===== config.mk =====
export PLATFORM = ihp-sg13g2
export DESIGN_NAME = pipe_stage_skid_reg
export DESIGN_NICKNAME = d
export VERILOG_FILES = /design/src/rtl/pipe_stage_skid_reg.sv
export SDC_FILE = /design/constraint.sdc
export NUM_CORES = 1
export LEC_CHECK = 0
export BUFFER_PORTS_ARGS = -buffer_cell sg13g2_buf_2
export CORE_MARGIN = 30
export CORE_UTILIZATION = 42
export CTS_BUF_LIST = sg13g2_buf_16
export CTS_CLUSTER_DIAMETER = 120
export CTS_CLUSTER_SIZE = 4
export DETAILED_ROUTE_END_ITERATION = 8
export PLACE_DENSITY = 0.72
export SLEW_MARGIN = 10
export SYNTH_ARGS = -nofsm -noshare
export SYNTH_HDL_FRONTEND = slang
export SYNTH_SLANG_ARGS = --single-unit

===== constraint.sdc =====
create_clock -name CLK -period 1.5 [get_ports CLK]
set_input_delay 0.3 -clock CLK [delete_from_list [all_inputs] [get_ports CLK]]
set_output_delay 0.3 -clock CLK [all_outputs]
set_load 0.1 [all_outputs]

===== src/rtl/pipe_stage_skid_reg.sv =====
// Inter-stage pipeline register: valid/ready handshake with a registered in_ready,
// a two-entry skid buffer, synchronous flush and saturating stall/bubble counters.
module pipe_stage_skid_reg #(
  parameter int                    DATA_WIDTH  = 64,
  parameter logic [DATA_WIDTH-1:0] RESET_VALUE = '0,
  parameter int                    CNT_WIDTH   = 16
) (
  input  logic                  CLK,
  input  logic                  RST,
  input  logic                  CLR,
  input  logic                  in_valid,
  output logic                  in_ready,
  input  logic [DATA_WIDTH-1:0] in_data,
  output logic                  out_valid,
  input  logic                  out_ready,
  output logic [DATA_WIDTH-1:0] out_data,
  output logic [1:0]            occupancy,
  output logic [CNT_WIDTH-1:0]  stall_cnt,
  output logic [CNT_WIDTH-1:0]  bubble_cnt
);

  typedef enum logic [1:0] {
    EMPTY = 2'd0,
    ONE   = 2'd1,
    FULL  = 2'd2
  } state_e;

  localparam logic [CNT_WIDTH-1:0] CNT_ONE = CNT_WIDTH'(1);
  localparam logic [CNT_WIDTH-1:0] CNT_MAX = '1;

  state_e                state_q, state_d;
  logic [DATA_WIDTH-1:0] main_q, main_d;
  logic [DATA_WIDTH-1:0] skid_q, skid_d;
  logic                  valid_q;
  logic                  in_ready_q;
  logic [CNT_WIDTH-1:0]  stall_q, stall_d;
  logic [CNT_WIDTH-1:0]  bubble_q, bubble_d;
  logic                  in_fire;
  logic                  out_fire;

  assign in_fire  = in_valid && in_ready_q;
  assign out_fire = valid_q && out_ready;

  always_comb begin
    state_d = state_q;
    main_d  = main_q;
    skid_d  = skid_q;
    if (CLR) begin
      // Squash: anything accepted this cycle is dropped along with held entries.
      state_d = EMPTY;
      main_d  = RESET_VALUE;
      skid_d  = RESET_VALUE;
    end else begin
      unique case (state_q)
        EMPTY: begin
          if (in_fire) begin
            main_d  = in_data;
            state_d = ONE;
          end
        end
        ONE: begin
          if (in_fire && out_fire) begin
            main_d = in_data;
          end else if (in_fire) begin
            skid_d  = in_data;
            state_d = FULL;
          end else if (out_fire) begin
            state_d = EMPTY;
          end
        end
        FULL: begin
          if (out_fire) begin
            main_d  = skid_q;
            state_d = ONE;
          end
        end
        default: state_d = EMPTY;
      endcase
    end
  end

  // Counters observe pre-edge handshake signals and keep counting through flushes.
  always_comb begin
    stall_d  = stall_q;
    bubble_d = bubble_q;
    if (valid_q && !out_ready && stall_q != CNT_MAX) begin
      stall_d = stall_q + CNT_ONE;
    end
    if (!valid_q && out_ready && bubble_q != CNT_MAX) begin
      bubble_d = bubble_q + CNT_ONE;
    end
  end

  always_ff @(posedge CLK) begin
    if (RST) begin
      state_q    <= EMPTY;
      main_q     <= RESET_VALUE;
      skid_q     <= RESET_VALUE;
      valid_q    <= 1'b0;
      in_ready_q <= 1'b1;
      stall_q    <= '0;
      bubble_q   <= '0;
    end else begin
      state_q    <= state_d;
      main_q     <= main_d;
      skid_q     <= skid_d;
      valid_q    <= (state_d != EMPTY);
      in_ready_q <= (state_d != FULL);
      stall_q    <= stall_d;
      bubble_q   <= bubble_d;
    end
  end

  assign in_ready   = in_ready_q;
  assign out_valid  = valid_q;
  assign out_data   = main_q;
  assign occupancy  = state_q;
  assign stall_cnt  = stall_q;
  assign bubble_cnt = bubble_q;

endmodule

==> metrics, run 1 <==
# fillers 1782; critical path type flop to flop; number of buffers created by CTS 49; Final period util 0.872; Yosys top cell area share 0.559; Skew-Pair Late Insertion Delay 290 ps; die footprint 0.0600 mm²; synth top area cells dfrbpq_1 56%, nor2_1 8.3%, mux2_1 8.2%; Hold Path Origin RST; CTS tree built; YS warnings 1; Fmax achieved 765 MHz; Setup-failing EPs final 0; Resized Gates After CTS 0; Synth area leader dfrbpq_1; Final Hold Vio Count 0; gr usage total 0.0687; CTS H-tree depth 5; Reg-to-Reg Start occupancy[1]$_SDFF_PP0_; Post-Syn Instances 844; setup total negative slack 0 ps; Worst EP arrival 1450 ps; Starting Density 0.430; setup bufs post-CTS 0; leak pwr 991 nW; nets@finish 1327; CP Launch Type flop; Critical-path top delay cell dfrbpq_1; I/O Buffers 168; drt first pass iters 4; Tmin final 1310 ps; XOR/XNOR share of the synthesized area 0.0162; clk sinks 164; CP endpoint kind flop; initial antenna violation count 0; Compound-Gate Fraction of Synth Area 0.0567; Metal4 WL 500 µm; RSZ-0062 raised after global routing no; # hold bufs at CTS 0; Worst VDD drop 0.0146 V; slew margin rel. 0.883; maxcap violations 0; outcome complete, but fails checks; Worst path max stage delay 240 ps; Area after DPL 0.0173 mm²; Hold Crit Class input pin to flop; Ports 169; initial DRC count 283; fin. max-slew vios 0; failing checks max-fanout violations; Worst Max-Slew Pin Slew 293 ps; die height 245 µm; Tapcells 0; Rows 48; fraction of layout cells with a size suffix above 1 0.202; Metal3 wire len 13900 µm; hpwl dp 25000 µm; Setup Skew 5.18 ps; vias per cell 5.17; post-synth cell types 30; worst-path cell chain nand3_1 -> a21oi_1 -> or2_1 -> buf_2 -> buf_1 -> nor2_1 -> nor3_1; mux cell area share after synthesis 0.0820; Metal2 WL 16900 µm; DRC Markers 0; post-synthesis sequential area ratio 0.559; syn avg cell area 17.0 µm²; vias in the first global route 6943; Clock Path Buffers 3; largest family of logic cells by synthesized area simple AND/OR/NAND/NOR gates; DR WL/cell 24.7 µm; clock-pin slew on the worst setup and hold paths 20 ps; Pwr Density 689 mW/mm²; clock root cell buf_16; max-fanout violation count 1; ANT cells 0; Die X 245 µm; GP Congestion 0.545; Post-Syn Area 0.0144 mm²; GR Overflow Total 0; Simple-Gate Fraction of Synth Area 0.247; Max FO, Critical Path 8; area delta synth->final 36.5%; Final ANT Viol Nets 0; origin of the worst setup path occupancy[1]$_SDFF_PP0_; final instance area 0.0196 mm²; final WL 31300 µm; total number of vias 6532; flops & latches, synth 164; largest net degree at the start of global routing 17; core box area 0.0334 mm²; first-pass GRT wire length 47800 µm; WP data required 1650 ps
==> cell type report <==
cell class	instances	area (µm²)	share of cell area
clock buffers	49	2220	0.113
clock inverters	8	43.5	0.00222
inverters	8	43.5	0.00222
multi-input cells	610	5780	0.295
flip-flops and latches	164	8050	0.410
tie cells	164	1190	0.0607
repair buffers	261	2290	0.117
==> power breakdown <==
part / internal [mW] / total, mW / switching (mW)
Combinational: 0.264 / 0.932 / 0.668
Clock: 4.74 / 6.46 / 1.72
Sequential: 6.07 / 6.12 / 0.0450
Total: 11.1 / 13.5 / 2.43
==> through the flow <==
step	power [mW]	std cells	worst slack [ps]	hold slack (ps)	utilization
floorplan	6.81	1007	-20.1	277	-
global placement	7.08	1207	114	282	0.519
detailed placement	7.09	1207	4.94	287	0.519
CTS	13.6	1264	160	150	0.587
global route	13.8	1264	50.7	155	0.587
finish	13.5	1264	192	180	0.587
==> path summary, 6_finish.rpt <==
path | to | depth (start not counted) | slack (ps)
worst max register to register | out_data[19]$_SDFFE_PP0P_ | 7 | 190
worst max-delay path | out_data[19]$_SDFFE_PP0P_ | 7 | 190
worst min register to register | skid_q[19]$_SDFFE_PP0P_ | 2 | 290
worst min-delay path | stall_cnt[4]$_SDFFE_PP0P_ | 2 | 180
==> layout by cell type (no fill, tap or decap), drive strengths merged <==
master  count
a21o        2
a21oi      82
and2        6
and3        4
and4        5
buf       310
dfrbpq    164
inv        16
mux2       65
nand2     140
nand2b      4
nand3      16
nand3b      1
nand4      11
nor2      165
nor2b       7
nor3       75
nor4        3
o21ai       5
or2         3
tiehi     164
xnor2       9
xor2        7
==> logic make-up after synthesis <==
| logic type | Yosys count |
|---|---|
| AOI/OAI and AO/OA | 89 |
| muxes | 65 |
| and+or+nand+nor | 440 |
| DFF | 164 |
| xor gates and xnor gates | 16 |
| buffers and inverters | 69 |
| other | 1 |
==> cell usage after synthesis (all sizes together) <==
master,instances
nor2,165
dfrbpq,164
nand2,140
a21oi,82
nor3,75
mux2,65
buf,61
nand3,16
nand4,11
xnor2,9
inv,8
nor2b,7
xor2,7
and2,6
and4,5
o21ai,5
and3,4
nand2b,4
nor4,3
or2,3
a21o,2
nand3b,1
tiehi,1
==> state kept, by name, summed over array words and instances, names as in the netlist <==
register / flops
out_data: 64
skid_q: 64
bubble_cnt: 16
stall_cnt: 16
occupancy: 2
in_ready: 1
out_valid: 1
==> worst max-delay path, delay by kind of cell, from the launching register on <==
family,cells,cell delay (ps)
and+or+nand+nor,4,460
buffers and inverters,2,320
DFF,1,240
AOI/OAI and AO/OA,1,140
==> per-layer routing <==
| layer | share of wire | track usage |
|---|---|---|
| Metal2 | 0.54 | 0.169 |
| Metal3 | 0.45 | 0.112 |
| Metal4 | 0.016 | 0 |
| Metal5 | 0 | 0 |
Power figures use the tool's default switching activity.
==> inputs of run 2 (changes only) <==
--- a/config.mk
+++ b/config.mk
@@ -8,7 +8,7 @@
 export BUFFER_PORTS_ARGS = -buffer_cell sg13g2_buf_2
 export CORE_MARGIN = 30
 export CORE_UTILIZATION = 42
-export CTS_BUF_LIST = sg13g2_buf_16
+export CTS_BUF_LIST = sg13g2_buf_8
 export CTS_CLUSTER_DIAMETER = 120
 export CTS_CLUSTER_SIZE = 4
 export DETAILED_ROUTE_END_ITERATION = 8
==> constraint.sdc (replaced) <==
create_clock -name CLK -period 1.3 [get_ports CLK]
set_input_delay 0.26 -clock CLK [delete_from_list [all_inputs] [get_ports CLK]]
set_output_delay 0.26 -clock CLK [all_outputs]
set_load 0.1 [all_outputs]
==> metrics, run 2 (synthesis gave the netlist of run 1 again) <==
outcome complete, but fails checks; failing checks max-fanout violations; Starting Density 0.430; RSZ-0062 raised after global routing no; Worst Max-Slew Pin Slew 281 ps; final design utilization 0.562; vias per cell 5.25; gr usage total 0.0695; Register Area 0.00809 mm²; # hold bufs at CTS 0; clk sinks 164; DR WL/cell 25.2 µm; drt first pass iters 4; commonest non-fill, non-tap cell in the layout buf_2; power consumption 12.5 mW; clock-pin slew on the worst setup and hold paths 30 ps; Fmax achieved 832 MHz; core box area 0.0334 mm²; Worst EP arrival 1370 ps; fin. max-slew vios 0; total number of vias 6670; leak pwr 1010 nW; area delta synth->final 30.7%; CTS H-tree depth 5; Tmin final 1200 ps; Final Hold Vio Count 0; die footprint 0.0600 mm²; Setup Skew 6.60 ps; Die X 245 µm; I/O Buffers 168; initial DRC count 338; Setup-failing EPs final 0; number of buffers created by CTS 49; Pwr Density 664 mW/mm²; # fillers 1895; Clock Path Buffers 3; ANT cells 0; GR Overflow Total 0; critical path type flop to flop; Metal2 WL 17000 µm; GP Congestion 0.553; Max FO, Critical Path 8; final instance area 0.0188 mm²; CP Launch Type flop; WP data required 1470 ps; area of the multi-input gates 0.00578 mm²; Skew-Pair Late Insertion Delay 300 ps; maxcap violations 0; Metal4 WL 291 µm; fraction of layout cells with a size suffix above 1 0.232; most frequent cells in the layout 191 x buf_2, 165 x nor2_1, 164 x tiehi; slew margin rel. 0.888; Worst VDD drop 0.0183 V; max-fanout violation count 1; nets@finish 1335; clock root cell buf_8; DRC Markers 0; Tapcells 0; first-pass GRT wire length 48700 µm; largest net degree at the start of global routing 17; Final ANT Viol Nets 0; hpwl dp 25300 µm; setup total negative slack 0 ps; Hold Crit Class input pin to flop; Rows 48; CP endpoint kind flop; die height 245 µm; CTS tree built; top layer in use Metal4; final WL 32000 µm; vias in the first global route 7116; initial antenna violation count 0; Area after DPL 0.0176 mm²; Metal3 wire len 14600 µm; Final period util 0.925; Ports 169
## run 2: cell types whose count changed in the layout (fill, tap and decap cells not counted), sizes merged
cell,before,now
buf,310,318
inv,16,15
## run 2: final cells by class
class                           instances  area share
Sequential cell                       164       0.431
Multi-Input combinational cell        610       0.308
Timing Repair Buffer                  269       0.132
Tie cell                              164      0.0634
Clock buffer                           49      0.0615
Inverter                                8     0.00232
Clock inverter                          7     0.00203
## run 2: path summary, 6_finish.rpt
kind	endpoint	cells after the start	slack [ps]	from
setup reg to reg	out_data[22]$_SDFFE_PP0P_	7	100	out_valid$_SDFF_PP0_
hold reg to reg	skid_q[36]$_SDFFE_PP0P_	2	290	skid_q[36]$_SDFFE_PP0P_
setup / recovery	out_data[22]$_SDFFE_PP0P_	7	100	out_valid$_SDFF_PP0_
hold / removal	stall_cnt[4]$_SDFFE_PP0P_	2	120	RST
## run 2: critical path, cell delays in order (launching register included)
cell      delay [ps]
dfrbpq_2         250
nand4_1          160
nor2_1           100
or2_2            130
buf_4            130
buf_2            140
nor2_1            50
nor3_1           100
## run 2: report_power, final
group	internal [mW]	switching [mW]	total, mW
registers	7.00	0.0533	7.05
clock network	2.77	1.52	4.30
logic	0.331	0.784	1.11
## run 2: timing repair
action / 4_1_cts / 5_1_grt
endpoints found under the hold margin: 0 / 0
resized for setup: 0 / 3
setup buffers: 0 / 1
setup endpoints to repair: 0 / 15
## run 2: routing by layer
layer | track usage | vias to the layer above
Metal5 | 0 | -
Metal1 | - | 3622
Metal3 | 0.115 | 69
Metal4 | 0 | 0
Metal2 | 0.168 | 2979
## run 2: per-stage QoR
stage	instances	worst slack, ps	hold WS [ps]
global placement	1214	-3.19	284
floorplan	1007	-92.4	277
CTS	1270	46.0	99.1
global route	1271	0.737	89.7
detailed placement	1214	-83.4	287
finish	1271	98.0	124
==> inputs of run 3 (changes only) <==
--- a/config.mk
+++ b/config.mk
@@ -8,7 +8,7 @@
 export BUFFER_PORTS_ARGS = -buffer_cell sg13g2_buf_2
 export CORE_MARGIN = 30
 export CORE_UTILIZATION = 42
-export CTS_BUF_LIST = sg13g2_buf_8
+export CTS_BUF_LIST = sg13g2_buf_8 sg13g2_buf_16
 export CTS_CLUSTER_DIAMETER = 120
 export CTS_CLUSTER_SIZE = 4
 export DETAILED_ROUTE_END_ITERATION = 8
==> metrics, run 3 (synthesis gave the netlist of run 1 again) <==
outcome complete, but fails checks; failing checks max-fanout violations; die height 245 µm; Pwr Density 706 mW/mm²; initial DRC count 320; CP endpoint kind flop; Setup-failing EPs final 0; Setup Skew 5.15 ps; initial antenna violation count 0; most frequent cells in the layout 191 x buf_2, 165 x nor2_1, 164 x tiehi; Clock Path Buffers 3; critical path type flop to flop; core box area 0.0334 mm²; clk sinks 164; dpl cells 1214; sw power 2.52 mW; Starting Density 0.430; Worst VDD drop 0.0185 V; setup ws final 103 ps; Worst Max-Slew Pin Slew 280 ps; final cell count without fillers 1271; # fillers 1864; hpwl dp 25300 µm; Seq pwr share 0.522; Max FO, Critical Path 8; DR WL/cell 25.2 µm; fin. max-slew vios 0; final instance area 0.0191 mm²; WP data required 1530 ps; area delta synth->final 33.1%; GR Overflow Total 0; RSZ-0062 raised after global routing no; DRC Markers 0; commonest non-fill, non-tap cell in the layout buf_2; Skew-Pair Late Insertion Delay 370 ps; Final Hold Vio Count 0; max-fanout violation count 1; final WL 32000 µm; number of buffers created by CTS 49; clock share of power 0.396; Tmin final 1200 ps; Area after DPL 0.0176 mm²; Final ANT Viol Nets 0; fraction of layout cells with a size suffix above 1 0.232; CTS tree built; Hold Crit Class input pin to flop; Die X 245 µm; clock-pin slew on the worst setup and hold paths 30 ps; Tapcells 0; total number of vias 6698; CTS H-tree depth 5; worst setup slack after placement -83.4 ps; vias per cell 5.27; leak pwr 995 nW; Worst EP arrival 1430 ps; nets@finish 1335; Fmax achieved 836 MHz; Final period util 0.920; clock root cell buf_8; CP Launch Type flop; first-pass GRT wire length 48800 µm; Internal 11.0 mW; Rows 48; switching share of total power 0.187; maxcap violations 0; I/O Buffers 168; power consumption 13.5 mW; vias in the first global route 7127; ANT cells 0; Logic pwr share 0.082; drt first pass iters 5; # hold bufs at CTS 0; Ports 169; die footprint 0.0600 mm²; gr usage total 0.0696; slew margin rel. 0.888; largest net degree at the start of global routing 17; GP Congestion 0.553
-- run 3: cell types whose count changed in the layout (fill, tap and decap cells not counted) --
cell / previous run / this run
buf_16: 0 / 16
buf_8: 56 / 40
-- run 3: layer usage --
metal   up-vias  share of wire  global-route usage  wire length (µm)
Metal4        0          0.013            0.000639               416
Metal5        -              0                   0                 0
Metal1     3625              -                   -                 -
Metal3       77           0.46               0.115             14700
Metal2     2996           0.53               0.168             16900
-- run 3: worst paths after layout --
check,endpoint,cells past startpoint,slack (ps),from
worst max-delay path,out_data[24]$_SDFFE_PP0P_,7,100,out_valid$_SDFF_PP0_
worst min-delay path,stall_cnt[4]$_SDFFE_PP0P_,2,60,RST
worst max register to register,out_data[24]$_SDFFE_PP0P_,7,100,out_valid$_SDFF_PP0_
worst min register to register,skid_q[36]$_SDFFE_PP0P_,2,290,skid_q[36]$_SDFFE_PP0P_
-- run 3: cell type report --
type	count	area, µm²	area share
Clock buffer	49	1500	0.0786
Clock inverter	7	38.1	0.00199
Inverter	8	43.5	0.00228
Multi-Input combinational cell	610	5780	0.302
Sequential cell	164	8090	0.423
Tie cell	164	1190	0.0622
Timing Repair Buffer	269	2490	0.130
-- run 3: repair_timing --
item	in CTS	in global routing
hold endpoints to repair	0	0
gates resized for setup	0	3
endpoints found under the setup margin	0	16
setup buffers	0	1
-- run 3: critical path, cell delays in order, from the launching register on --
cell and delay, ps:
dfrbpq_2 250, nand3_1 100, a21oi_1 140, or2_2 150, buf_8 100, buf_1 140, nor2_1 60, nor3_1 110
-- run 3: power by group through the flow --
| stage | clock network, mW | logic, mW | registers (mW) |
|---|---|---|---|
| floorplan | 0 | 0.404 | 7.47 |
| global placement | 0 | 1.10 | 7.11 |
| detailed placement | 0 | 1.11 | 7.11 |
| CTS | 5.42 | 1.11 | 7.05 |
| global route | 5.64 | 1.20 | 7.06 |
| finish | 5.35 | 1.11 | 7.05 |
-- run 3: through the flow --
| step | TNS (ps) | utilization | hold slack [ps] |
|---|---|---|---|
| after global placement | -5.76 | 0.526 | 284 |
| after detailed placement | -1290 | 0.526 | 287 |
| final | 0 | 0.572 | 59.6 |
| after CTS | 0 | 0.572 | 35.3 |
| after global routing | 0 | 0.572 | 24.5 |
| after floorplan | -92.4 | - | 277 |
